[config.mk]
export PLATFORM = ihp-sg13g2
export DESIGN_NAME = uart_tx_arbiter
export DESIGN_NICKNAME = d
export VERILOG_FILES = /design/src/rtl/uart_arb_pkg.sv /design/src/rtl/rr_arbiter.sv /design/src/rtl/uart_tx_arbiter.sv
export SDC_FILE = /design/constraint.sdc
export NUM_CORES = 1
export LEC_CHECK = 0
export BUFFER_PORTS_ARGS = -buffer_cell sg13g2_buf_4
export CORE_MARGIN = 24
export CORE_UTILIZATION = 50
export CTS_BUF_LIST = sg13g2_buf_16
export DETAILED_ROUTE_END_ITERATION = 7
export GPL_ROUTABILITY_DRIVEN = 0
export PLACE_DENSITY = 0.75
export SYNTH_ARGS = -nofsm -noshare
export SYNTH_HDL_FRONTEND = slang
export SYNTH_SLANG_ARGS = --single-unit
[constraint.sdc]
create_clock -name clk -period 1.37 [get_ports clk]
set_input_delay 0.137 -clock clk [delete_from_list [all_inputs] [get_ports clk]]
set_output_delay 0.137 -clock clk [all_outputs]
set_load 0.05 [all_outputs]
[src/rtl/uart_arb_pkg.sv]
// Shared types and constants for the uart_tx arbiter.
// The HEADER state only becomes reachable when UART_ARB_HEADER_EN is defined.
package uart_arb_pkg;

    typedef enum logic [2:0] {
        ARB,
        HEADER,
        LOAD,
        WAIT_BUSY,
        WAIT_DONE
    } arb_state_t;

    localparam logic [7:0] HDR_TAG = 8'hA0;

    // Index width for n entries, never less than one bit.
    function automatic int idx_width(input int n);
        return (n <= 2) ? 1 : $clog2(n);
    endfunction

endpackage

[src/rtl/rr_arbiter.sv]
// Combinational round-robin selector: the first set request at or above ptr, with wrap.
// The pointer register is owned by the parent.
module rr_arbiter
    import uart_arb_pkg::*;
#(
    parameter  int N  = 4,
    localparam int GW = idx_width(N)
) (
    input  logic [N-1:0]  req,
    input  logic [GW-1:0] ptr,
    output logic [N-1:0]  grant_oh,
    output logic [GW-1:0] grant_idx,
    output logic          any_req
);

    logic [GW-1:0] cand [N];
    logic [N-1:0]  rot;

    // cand[gi] is the requester that sits gi places after the pointer.
    generate
        for (genvar gi = 0; gi < N; gi++) begin : g_cand
            logic [GW:0] sum;
            assign sum      = {1'b0, ptr} + (GW+1)'(gi);
            assign cand[gi] = (sum >= (GW+1)'(N)) ? GW'(sum - (GW+1)'(N)) : GW'(sum);
            assign rot[gi]  = req[cand[gi]];
        end
    endgenerate

    always_comb begin
        grant_idx = '0;
        for (int o = N - 1; o >= 0; o--) begin
            if (rot[o]) begin
                grant_idx = cand[o];
            end
        end
    end

    assign any_req = |req;

    generate
        for (genvar gi = 0; gi < N; gi++) begin : g_onehot
            assign grant_oh[gi] = any_req && (grant_idx == GW'(gi));
        end
    endgenerate

endmodule

[src/rtl/uart_tx_arbiter.sv]
// Packet-granular round-robin sharing of one uart_tx among N_REQ byte streams.
// Define UART_ARB_HEADER_EN to prefix every grant with the byte HDR_TAG | grant_id.
module uart_tx_arbiter
    import uart_arb_pkg::*;
#(
    parameter  int N_REQ       = 4,
    parameter  int GAP_TIMEOUT = 1024,
    localparam int GW          = idx_width(N_REQ)
) (
    input  logic               clk,
    input  logic               rst_n,
    input  logic [N_REQ-1:0]   i_req_valid,
    input  logic [8*N_REQ-1:0] i_req_data,
    input  logic [N_REQ-1:0]   i_req_last,
    output logic [N_REQ-1:0]   o_req_ready,
    output logic [7:0]         o_tx_data,
    output logic               o_tx_start,
    input  logic               i_tx_busy,
    output logic [GW-1:0]      o_grant_id,
    output logic               o_grant_active
);

    localparam int             GAP_W    = idx_width(GAP_TIMEOUT);
    localparam bit             GAP_EN   = (GAP_TIMEOUT > 0);
    localparam logic [GAP_W-1:0] GAP_LAST = GAP_W'((GAP_TIMEOUT > 0) ? GAP_TIMEOUT - 1 : 0);

    arb_state_t       state_reg;
    logic [GW-1:0]    ptr_reg;
    logic [GW-1:0]    grant_id_reg;
    logic [N_REQ-1:0] grant_oh_reg;
    logic             grant_active_reg;
    logic             tx_start_reg;
    logic [7:0]       tx_data_reg;
    logic             last_reg;
    logic [GAP_W-1:0] gap_reg;

    logic [N_REQ-1:0] arb_oh;
    logic [GW-1:0]    arb_idx;
    logic             arb_any;

    logic [7:0]       data_masked [N_REQ];
    logic [7:0]       owner_data;
    logic             owner_valid;
    logic             owner_last;
    logic [GW-1:0]    ptr_next;

    rr_arbiter #(
        .N (N_REQ)
    ) u_rr (
        .req       (i_req_valid),
        .ptr       (ptr_reg),
        .grant_oh  (arb_oh),
        .grant_idx (arb_idx),
        .any_req   (arb_any)
    );

    // Owner's byte lane, selected through the registered one-hot grant.
    generate
        for (genvar gi = 0; gi < N_REQ; gi++) begin : g_lane
            assign data_masked[gi] = grant_oh_reg[gi] ? i_req_data[8*gi +: 8] : 8'h00;
        end
    endgenerate

    always_comb begin
        owner_data = 8'h00;
        for (int k = 0; k < N_REQ; k++) begin
            owner_data = owner_data | data_masked[k];
        end
    end

    assign owner_valid = |(i_req_valid & grant_oh_reg);
    assign owner_last  = |(i_req_last & grant_oh_reg);
    assign ptr_next    = (grant_id_reg == GW'(N_REQ - 1)) ? '0 : grant_id_reg + 1'b1;

    assign o_req_ready    = (state_reg == LOAD) ? grant_oh_reg : '0;
    assign o_tx_data      = tx_data_reg;
    assign o_tx_start     = tx_start_reg;
    assign o_grant_id     = grant_id_reg;
    assign o_grant_active = grant_active_reg;

    always_ff @(posedge clk or negedge rst_n) begin
        if (!rst_n) begin
            state_reg        <= ARB;
            ptr_reg          <= '0;
            grant_id_reg     <= '0;
            grant_oh_reg     <= '0;
            grant_active_reg <= 1'b0;
            tx_start_reg     <= 1'b0;
            tx_data_reg      <= 8'h00;
            last_reg         <= 1'b0;
            gap_reg          <= '0;
        end else begin
            tx_start_reg <= 1'b0;
            case (state_reg)
                ARB: begin
                    if (arb_any) begin
                        grant_id_reg     <= arb_idx;
                        grant_oh_reg     <= arb_oh;
                        grant_active_reg <= 1'b1;
                        gap_reg          <= '0;
`ifdef UART_ARB_HEADER_EN
                        state_reg        <= HEADER;
`else
                        state_reg        <= LOAD;
`endif
                    end
                end
`ifdef UART_ARB_HEADER_EN
                HEADER: begin
                    // A header never ends the packet, so WAIT_DONE returns to LOAD.
                    tx_data_reg  <= HDR_TAG | 8'(grant_id_reg);
                    last_reg     <= 1'b0;
                    tx_start_reg <= 1'b1;
                    state_reg    <= WAIT_BUSY;
                end
`endif
                LOAD: begin
                    if (owner_valid) begin
                        tx_data_reg  <= owner_data;
                        last_reg     <= owner_last;
                        tx_start_reg <= 1'b1;
                        state_reg    <= WAIT_BUSY;
                    end else if (GAP_EN && gap_reg == GAP_LAST) begin
                        grant_active_reg <= 1'b0;
                        ptr_reg          <= ptr_next;
                        state_reg        <= ARB;
                    end else begin
                        gap_reg <= gap_reg + 1'b1;
                    end
                end
                WAIT_BUSY: begin
                    if (i_tx_busy) begin
                        state_reg <= WAIT_DONE;
                    end
                end
                WAIT_DONE: begin
                    if (!i_tx_busy) begin
                        if (last_reg) begin
                            grant_active_reg <= 1'b0;
                            ptr_reg          <= ptr_next;
                            state_reg        <= ARB;
                        end else begin
                            gap_reg   <= '0;
                            state_reg <= LOAD;
                        end
                    end
                end
                default: state_reg <= ARB;
            endcase
        end
    end

endmodule

# == Word-level counts from Yosys, hierarchy flattened ==
# Cells that the tools add are included.
# word_totals
elab_cells,113
in_bits,43
ff_bits,32
# classes
n_eq_ne,17
reduce_logical,17
n_mux,48
addsub,9
bitwise,5
n_lt_le_gt_ge,8
# ops
cell,count
two-way mux 10 bit,5
two-way mux 8 bit,4
case mux 10 bit (3 select lines),1
two-way mux 2 bit,14
OR 8 bit,3
two-way mux 3 bit,5
< comparator 2 x 3 -> 1 bit (second input constant),4
inequality test 2 bit (second input constant),6
case mux 3 bit (4 select lines),1
AND reduction 6 bit,2
OR reduction 4 bit,3
two-way mux 1 bit,11
adder 10 x 1 -> 10 bit (second input constant),1
== test 10 bit (second input constant),1
>= comparator 3 bit (second input constant),3
bitwise AND 4 bit,2
binary-select mux 1 bit (select 2 bit),4
subtractor 2 x 1 -> 2 bit (second input constant),4
adder 2 x 2 -> 3 bit (second input constant),2
== test 2 bit (second input constant),3
== test 3 x 2 -> 1 bit (second input constant),2
AND reduction 5 bit,1
logical AND 1 bit,4
two-way mux 4 bit,1
15 further kinds,17

# == Longest topological paths before layout ==
# Gate-level depths: netlist of run 1.
# depth
depth_word,11
depth_mapped,7

# == Cells and area by module ==
# Synthesis of run 1 repeated with hierarchy kept, for this count alone.
# unflattened
cells_unflattened,220
area_unflattened_um2,3495.4
# modules_own_cells
module,n_inst,area_per_inst_um2,cells_each
uart_tx_arbiter,1,3156.1,189
rr_arbiter,1,339.3,31

# == Worst setup path after synthesis of run 1 ==
# OpenSTA, ideal clock, no wires.
# synth_timing
path_type,register to register
startpoint,reg gap_reg[0]
endpoint,reg ptr_reg[1]
path_slack_ns,0.182
period_less_slack_ns,1.188
setup_time_ns,0.122
arrival_ns,1.066
stages_incl_launch_ff,6
cell_sequence,dfrbpq_1 -> nand3_1 -> nor3_2 -> nand4_1 -> a221oi_1 -> mux2_1
# synth_via
elab_chain_len,3
# synth_rtl
item,line,source
start: declaration,uart_tx_arbiter.sv:35,logic [GAP_W-1:0] gap_reg;
start signal: assignment,uart_tx_arbiter.sv:128,gap_reg <= gap_reg + 1'b1;
== test 10 bit,uart_tx_arbiter.sv:123,end else if (GAP_EN && gap_reg == GAP_LAST) begin
inequality test 2 x 1 -> 1 bit (no source line),n/a,
AND reduction 5 bit (no source line),n/a,
end signal: assignment,uart_tx_arbiter.sv:125,ptr_reg <= ptr_next;
end signal: assignment,uart_tx_arbiter.sv:140,ptr_reg <= ptr_next;
end: declaration,uart_tx_arbiter.sv:28,logic [GW-1:0] ptr_reg;
# Every way passes these cells.
# A chain may end at the register's enable or synchronous reset.

# == Final worst setup path of run 1 ==
# layout_timing
startpoint,reg grant_oh_reg[2]
endpoint,reg gap_reg[3]
# layout_via
elab_chain_len,4
# layout_rtl
item,line,source
start: declaration,uart_tx_arbiter.sv:30,logic [N_REQ-1:0] grant_oh_reg;
start signal: assignment,uart_tx_arbiter.sv:98,grant_oh_reg <= arb_oh;
bitwise AND 4 bit,uart_tx_arbiter.sv:71,assign owner_valid = |(i_req_valid & grant_oh_reg);
OR reduction 4 bit,uart_tx_arbiter.sv:71,
inequality test 2 bit (no source line),n/a,
AND reduction 6 bit (no source line),n/a,
# Every way passes these cells.

==> results_dict.tcl, run 1 <==
set metrics [dict create \
    drc 0 \
    critPathLaunchType "flop" \
    rr_worst_depth 5 \
    rr_endpoint "gap_reg[3]$_DFFE_PN0P_" \
    clk_pin_slew_ns 0.02 \
    outcome "completed" \
    hp-start "i_tx_busy" \
    synth_fp_nets 235 \
    maxCapViolCount 0 \
    clk_path_buf_depth 2 \
    dp.final_hpwl_mm 6.158 \
    vias_per_cell 6.629 \
    p_total_mw 4.601 \
    clock_skew_ns 0.003517 \
    holdBufCountCts 0 \
    start_util_pct 52.44 \
    min_path_type "in -> reg" \
    diodes 0 \
    drive_above_1_share_pct 28.09 \
    drt_wl_total_mm 7.757 \
    max_freq_ghz 0.8165 \
    fp.dieH_um 127.0 \
    grt_remaining_overflow 0 \
    synth.top_cells.by_area "dfrbpq_1 (50%), a22oi_1 (7.3%), a21oi_1 (5.5%)" \
    drv_fanout 0 \
    largest_reg_flops 10 \
    io_buffers 58 \
    report.final.slew_viol_count 0 \
    seq_area_frac_synth_pct 50.25 \
    yosysTopAreaCell "dfrbpq_1" \
    whs_path_depth 3 \
    critPathKind "reg -> reg" \
    grt_pass1_wl_mm 11.79 \
    finalWorstSetupSlack_ns 0.1453 \
    placed_cells 257 \
    cts_tree "done" \
    syn_inst 192 \
    syn_area_mm2 0.003121 \
    p_per_area_mw_per_mm2 1033 \
    crit_fanout 7 \
    worstPathArrival_ns 1.25 \
    hold_end "state_reg[2]$_DFFE_PN0P_" \
    final_area_mm2 0.004453 \
    grt_max_degree 9 \
    synth_top_area_share_pct 50.25 \
    cp.required_ns 1.39 \
    die_w_um 127.0 \
    pre_cts_ws_ns 0.1142 \
    die_area_mm2 0.01613 \
    vdd_drop_max_uv 8224 \
    relSlewSlack_pct 85.59 \
    hold_viol 0 \
    vias 1770 \
    root_buffer "buf_16" \
    tap-cell-count 0 \
    placed_area_mm2 0.004012 \
    row_count 20 \
    ys_ff_latch 32 \
    grt_pass1_vias 1773 \
    min_period_over_period_pct 89.39 \
    reg2reg_slack_ns 0.15 \
    p_leak_nw 133.7 \
    numCtsBuffers 9 \
    dr.pass1.iters 4 \
    post_drt_wl_per_cell_um 29.05 \
    antenna_found_initial 0 \
    nets 312 \
    syn2layout_area_growth_pct 42.67 \
    track_usage_pct 6.716 \
    avgSynthCellArea_um2 16.25 \
    clkLatencyLatePin_ns 0.16 \
    synthFlopType "dfrbpq_1" \
    worst_pin_slew_ns 0.3614 \
    cts_sinks 32 \
    r2r_start "grant_oh_reg[2]$_DFFE_PN0P_" \
    fp.coreArea_mm2 0.005951 \
    whs_ns 0.1526 \
    cts_max_level 3 \
    boundaryPins 59 \
    ys_types 30 \
    setup-violations-final 0 \
    synth_warnings 1 \
    fin_cells 267 \
    final_antenna_net_count 0 \
    rsz0062_at_grt "no" \
    end_kind "flop" \
    period_needed_ns 1.225 \
    postLayoutCoreUtil_pct 74.82 \
    drtIter0Drc 89 \
    tns_ns 0 \
    fillers 256 \
]
## layer usage
layer   routed length [um]  GRT usage (%)  vias to the layer above
Metal5                   1              0                        -
Metal1                   -              -                      884
Metal4                 239         0.2046                        2
Metal2                4022          17.19                      835
Metal3                3494          10.31                       49
## repair_timing
item / CTS / global route
resized for setup: 0 / 3
setup endpoints to repair: 0 / 12
setup buffers: 0 / 1
## worst max-delay path, cell delays in order, from the launching register on
cell and delay (ns):
dfrbpq_1 0.23, a22oi_1 0.19, nand4_1 0.26, nor2_1 0.22, nand2_1 0.10, a22oi_1 0.09
## cell usage in the layout (no fill, tap or decap), types with 4 or more instances in the layout
| master | count |
|---|---|
| a21o_1 | 10 |
| a21oi_1 | 19 |
| a22oi_1 | 21 |
| and2_1 | 5 |
| buf_1 | 15 |
| buf_16 | 9 |
| buf_4 | 58 |
| dfrbpq_1 | 32 |
| inv_1 | 12 |
| mux2_1 | 4 |
| nand2_1 | 12 |
| nand3_1 | 5 |
| nor2_1 | 12 |
| nor3_1 | 8 |
| o21ai_1 | 14 |
## cells in the mapped netlist (2+ instances only)
cell and n:
dfrbpq_1 32, a22oi_1 21, a21oi_1 19, o21ai_1 14
inv_1 12, nand2_1 12, nor2_1 12, a21o_1 10
nor3_1 8, buf_1 7, and2_1 6, nand3_1 5
mux2_1 4, nor4_1 4, a221oi_1 3, nand2b_1 3
nand4_1 3, and3_1 2, nor3_2 2, or2_1 2
or4_1 2
## area by class of cell
cell class	instances	area (um^2)	area share (%)
Inverter	12	65.32	1.467
Timing Repair Buffer	74	959.8	21.56
Sequential cell	32	1568	35.21
Multi-Input combinational cell	140	1452	32.60
Clock buffer	9	408.2	9.169
## worst max-delay path by stage
stage                                start                endpoint  slack, ns  depth (start not counted)
2_1_floorplan       gap_reg[0]$_DFFE_PN0P_  ptr_reg[1]$_DFFE_PN0P_       0.18                          5
3_3_place_gp        gap_reg[0]$_DFFE_PN0P_  ptr_reg[1]$_DFFE_PN0P_       0.15                          5
3_5_place_dp        gap_reg[0]$_DFFE_PN0P_  gap_reg[7]$_DFFE_PN0P_       0.11                          6
4_1_cts             gap_reg[0]$_DFFE_PN0P_  gap_reg[7]$_DFFE_PN0P_       0.05                          6
5_1_grt             gap_reg[4]$_DFFE_PN0P_  ptr_reg[0]$_DFFE_PN0P_       0.05                          6
6_report       grant_oh_reg[2]$_DFFE_PN0P_  gap_reg[3]$_DFFE_PN0P_       0.15                          5
## kinds of logic after synthesis
logic type | count (synthesis) | share of synthesized area, %
buf+inv | 20 | 4.013
simple gates | 67 | 20.12
flops | 32 | 50.25
mux | 4 | 2.326
compound gates | 67 | 22.36
xor+xnor | 2 | 0.9305
## report_power, final
part | total [mW] | internal (mW) | switching, mW
clock network | 1.28 | 0.951 | 0.333
registers | 1.87 | 1.69 | 0.180
logic | 1.45 | 0.561 | 0.889
(Power assumes the default switching activity.)
==> inputs of run 2 (changes only) <==
CTS_BUF_LIST = sg13g2_buf_8   (was sg13g2_buf_16)
clock period = 1.25 ns   (was 1.37 ns; I/O delays follow)
==> run 2 against run 1 <==
  * Final cell count rose by 3.0%
  * Register-to-register slack worse by 0.10 ns
  * Sequential cell count unchanged
  * Hold slack lost 0.016 ns
  * Largest cell class unchanged
  * Largest power group unchanged
==> results_dict.tcl, run 2 (synthesis results as in run 1) <==
set metrics [dict create \
    tap-cell-count 0 \
    io_buffers 58 \
    p_leak_nw 134.5 \
    grt_remaining_overflow 0 \
    rr_worst_depth 6 \
    clkLatencyLatePin_ns 0.17 \
    die_w_um 127.0 \
    outcome "completed" \
    final_common_cell "buf_4" \
    syn2layout_area_growth_pct 38.43 \
    relSlewSlack_pct 87.24 \
    worstPathArrival_ns 1.26 \
    critPathLaunch "gap_reg[7]$_DFFE_PN0P_" \
    dr.pass1.iters 4 \
    row_count 20 \
    min_path_type "in -> reg" \
    critPathCapture "ptr_reg[1]$_DFFE_PN0P_" \
    track_usage_pct 6.729 \
    end_kind "flop" \
    post_drt_wl_per_cell_um 28.82 \
    postLayoutCoreUtil_pct 72.59 \
    fin_cells 275 \
    min_period_over_period_pct 96.68 \
    fp.coreArea_mm2 0.005951 \
    vdd_drop_max_uv 7922 \
    placed_area_mm2 0.004050 \
    final_area_mm2 0.004320 \
    boundaryPins 59 \
    numCtsBuffers 9 \
    drc 0 \
    crit_fanout 3 \
    p_per_area_mw_per_mm2 1039 \
    holdBufCountCts 0 \
    drv_fanout 0 \
    nets 320 \
    period_needed_ns 1.209 \
    max_freq_ghz 0.8275 \
    worst_pin_slew_ns 0.3200 \
    hold_viol 0 \
    route.metal3.wl_mm 3.356 \
    cts_max_level 3 \
    start_util_pct 52.44 \
    reg2reg_slack_ns 0.04 \
    whs_ns 0.1369 \
    drive_above_1_share_pct 28.36 \
    drt_wl_total_mm 7.926 \
    drtIter0Drc 148 \
    report.final.slew_viol_count 0 \
    critPathKind "reg -> reg" \
    diodes 0 \
    placed_cells 262 \
    clock_skew_ns 0.004652 \
    grt_max_degree 9 \
    largest_reg_flops 10 \
    final_cell_mix "buf_4 (58), dfrbpq_1 (31), a22oi_1 (21), buf_1 (21), a21oi_1 (19)" \
    rr_endpoint "ptr_reg[1]$_DFFE_PN0P_" \
    grt_pass1_wl_mm 11.56 \
    setup-violations-final 0 \
    vias_per_cell 6.618 \
    grt_pass1_vias 1707 \
    vias 1820 \
    metal2_length_mm 4.155 \
    r2r_start "gap_reg[7]$_DFFE_PN0P_" \
    final_antenna_net_count 0 \
    clk_pin_slew_ns 0.02 \
    wl_metal4_um 407 \
    root_buffer "buf_8" \
    clk_path_buf_depth 2 \
    fp.dieH_um 127.0 \
    cp.required_ns 1.30 \
    die_area_mm2 0.01613 \
    cts_sinks 32 \
    maxCapViolCount 0 \
    critPathLaunchType "flop" \
    cts_tree "done" \
    antenna_found_initial 0 \
    dp.final_hpwl_mm 6.496 \
]
[run 2: where the power goes]
group / internal [mW] / total [mW] / switching, mW
sequential: 1.85 / 2.00 / 0.153
clock: 0.526 / 0.803 / 0.277
combinational: 0.656 / 1.69 / 1.03
total: 3.03 / 4.49 / 1.46
[run 2: stage by stage]
| step | setup slack, ns | power, mW | TNS (ns) |
|---|---|---|---|
| floorplan | 0.06160 | 3.039 | 0 |
| global placement | 0.06197 | 3.602 | 0 |
| detailed placement | -0.05104 | 3.663 | -0.07260 |
| CTS | 0.003682 | 4.476 | 0 |
| global route | -0.02666 | 4.710 | -0.09996 |
| finish | 0.04149 | 4.489 | 0 |
[run 2: area by class of cell]
type	count	area, um^2
clock buffers	9	212.3
multi-input cells	140	1452
inverters	12	65.32
flip-flops and latches	32	1569
repair buffers	82	1022
fillers	273	1631
[run 2: how the worst min path moves through the flow]
stage,from,endpoint,depth (start not counted)
after detailed placement,o_grant_active$_DFFE_PN0P_,o_grant_active$_DFFE_PN0P_,2
after floorplan,rst_n,gap_reg[0]$_DFFE_PN0P_,0
final,i_tx_busy,state_reg[2]$_DFFE_PN0P_,3
after global placement,o_grant_active$_DFFE_PN0P_,o_grant_active$_DFFE_PN0P_,2
after global routing,i_tx_busy,state_reg[2]$_DFFE_PN0P_,3
after CTS,i_tx_busy,state_reg[2]$_DFFE_PN0P_,3
[run 2: repair_timing]
item | 4_1_cts | 5_1_grt
pin swaps | 2 | 6
setup buffers | 0 | 4
resized for setup | 2 | 2
endpoints found under the setup margin | 5 | 9
[run 2: worst max-delay path, cell delays in order, from the launching register on]
cell	delay [ns]
dfrbpq_1	0.19
nand3_1	0.20
nor3_2	0.14
nand4_1	0.12
a221oi_1	0.16
buf_2	0.12
mux2_1	0.16
[run 2: routing by layer]
metal,share of wire (%),vias to the layer above,track usage (%)
Metal2,52,833,17.39
Metal5,0.088,-,0
Metal1,-,903,-
Metal3,42,82,10.15
Metal4,5.1,2,0.2631
==> inputs of run 3 (changes only) <==
REMOVE_ABC_BUFFERS = 1   (was not set)
==> run 3 against run 2 <==
  * Combinational power fell by 2%
  * Die area did not move
  * Clock-buffer cell count did not move
  * Register-to-register slack barely moved
  * Design area fell by 0.67%
  * Routed wire length fell by 1.3%
  * Core utilization fell by 0.49 points
  * Clock skew barely moved
  * Clock power barely moved
  * Non-clock buffer count fell by 2
  * Critical path depth did not move
  * Highest routed layer unchanged
==> results_dict.tcl, run 3 (synthesis results as in run 1) <==
set metrics [dict create \
    end_kind "flop" \
    p_per_area_mw_per_mm2 1037 \
    final_antenna_net_count 0 \
    outcome "completed" \
    numCtsBuffers 9 \
    syn2layout_area_growth_pct 37.50 \
    path_buf_inv 1 \
    drtIter0Drc 173 \
    clkLatencyLatePin_ns 0.17 \
    drt_wl_total_mm 7.822 \
    final_cell_mix "buf_4 (58), dfrbpq_1 (32), a22oi_1 (21), buf_1 (21), a21oi_1 (19)" \
    vdd_drop_max_uv 5869 \
    maxCapViolCount 0 \
    grt_remaining_overflow 0 \
    cp.required_ns 1.30 \
    grt_pass1_vias 1762 \
    drc 0 \
    clock_skew_ns 0.004848 \
    cpLargestDelayFamily "simple AND/OR/NAND/NOR gates" \
    critPathLaunchType "flop" \
    max_freq_ghz 0.8288 \
    fin_cells 273 \
    worst_pin_slew_ns 0.3331 \
    wl_metal4_um 354 \
    grt_pass1_wl_mm 11.88 \
    whs_ns 0.1322 \
    crit_fanout 4 \
    drive_above_1_share_pct 27.11 \
    die_area_mm2 0.01613 \
    antenna_found_initial 0 \
    diodes 0 \
    start_util_pct 52.44 \
    io_buffers 58 \
    placed_cells 259 \
    final_common_cell "buf_4" \
    worst_path_max_delay_cell "dfrbpq_1" \
    drv_fanout 0 \
    r2r_start "gap_reg[4]$_DFFE_PN0P_" \
    critPathKind "reg -> reg" \
    fp.coreArea_mm2 0.005951 \
    dp.final_hpwl_mm 6.400 \
    fp.dieH_um 127.0 \
    setup-violations-final 0 \
    vias_per_cell 6.707 \
    crit_chain "nand3_1, nor3_2, nand4_1, a221oi_1, buf_2, mux2_1" \
    die_w_um 127.0 \
    vias 1831 \
    clk_pin_slew_ns 0.03 \
    cts_tree "done" \
    fillers 278 \
    relSlewSlack_pct 86.72 \
    dr.pass1.iters 4 \
    rsz0062_at_grt "yes" \
    p_leak_nw 137.9 \
    root_buffer "buf_8" \
    metal2_length_mm 4.085 \
    boundaryPins 59 \
    route.metal3.wl_mm 3.376 \
    row_count 20 \
    cts_sinks 32 \
    cpPeakStageDelay_ns 0.21 \
    min_period_over_period_pct 96.53 \
    largest_reg_flops 10 \
    grt_max_degree 9 \
    holdBufCountCts 0 \
    critPathLaunch "gap_reg[4]$_DFFE_PN0P_" \
    hp-start "i_tx_busy" \
    post_drt_wl_per_cell_um 28.65 \
    min_path_type "in -> reg" \
    worstPathArrival_ns 1.25 \
    track_usage_pct 6.818 \
    report.final.slew_viol_count 0 \
    hold_viol 0 \
    nets 318 \
    cts_max_level 3 \
    period_needed_ns 1.207 \
    clk_path_buf_depth 2 \
    tap-cell-count 0 \
]
run 3: cell count changes in the layout (fill, tap and decap cells not counted), sizes merged:
cell | previous run | this run
buf | 91 | 89
run 3: metrics by stage:
step | setup TNS, ns | setup slack, ns | utilization (%) | power (mW) | area (um^2)
final | 0 | 0.04338 | 72.10 | 4.452 | 4291
after global routing | -0.4096 | -0.06159 | 72.10 | 4.695 | 4291
after CTS | 0 | 0.05907 | 71.55 | 4.463 | 4258
after detailed placement | -0.03003 | -0.01555 | 67.65 | 3.643 | 4026
after global placement | 0 | 0.05227 | 67.65 | 3.569 | 4026
after floorplan | 0 | 0.06160 | - | 2.991 | 3061
run 3: metal layers:
metal | vias up | GRT usage, % | share of wire [%]
Metal5 | - | 0 | 0.064
Metal2 | 846 | 17.57 | 52
Metal3 | 79 | 10.33 | 43
Metal4 | 2 | 0.2631 | 4.5
Metal1 | 904 | - | -
run 3: repair_timing:
action,in CTS,in global routing
setup buffers,1,4
hold endpoints to repair,0,0
setup endpoints to repair,3,14
resized for setup,1,1
pin swaps,1,5
cloned,0,0
run 3: layout make-up:
class | count | area (um^2) | area share (%)
multi-input combinational | 140 | 1442 | 33.62
sequential | 32 | 1568 | 36.53
clock buffer | 9 | 212.3 | 4.947
inverter | 12 | 65.32 | 1.522
timing repair buffer | 80 | 1003 | 23.38
run 3: report_power, final:
part / switching (mW) / total [mW] / internal, mW
logic: 1.02 / 1.65 / 0.624
registers: 0.155 / 2.00 / 1.85
clock network: 0.277 / 0.803 / 0.526
run 3: worst min-delay path, cell delays in order:
cell,delay (ns)
buf_4,0.06
inv_1,0.04
nor2_1,0.04
run 3: path summary, 6_finish.rpt:
path | endpoint | slack [ns] | cells after the start
setup / recovery | ptr_reg[0]$_DFFE_PN0P_ | 0.04 | 6
hold / removal | state_reg[2]$_DFFE_PN0P_ | 0.13 | 3
setup reg to reg | ptr_reg[0]$_DFFE_PN0P_ | 0.04 | 6
hold reg to reg | o_grant_active$_DFFE_PN0P_ | 0.30 | 2
max in group asynchronous | o_tx_data[7]$_DFFE_PN0P_ | 0.78 | 2
min in group asynchronous | state_reg[2]$_DFFE_PN0P_ | 0.16 | 1
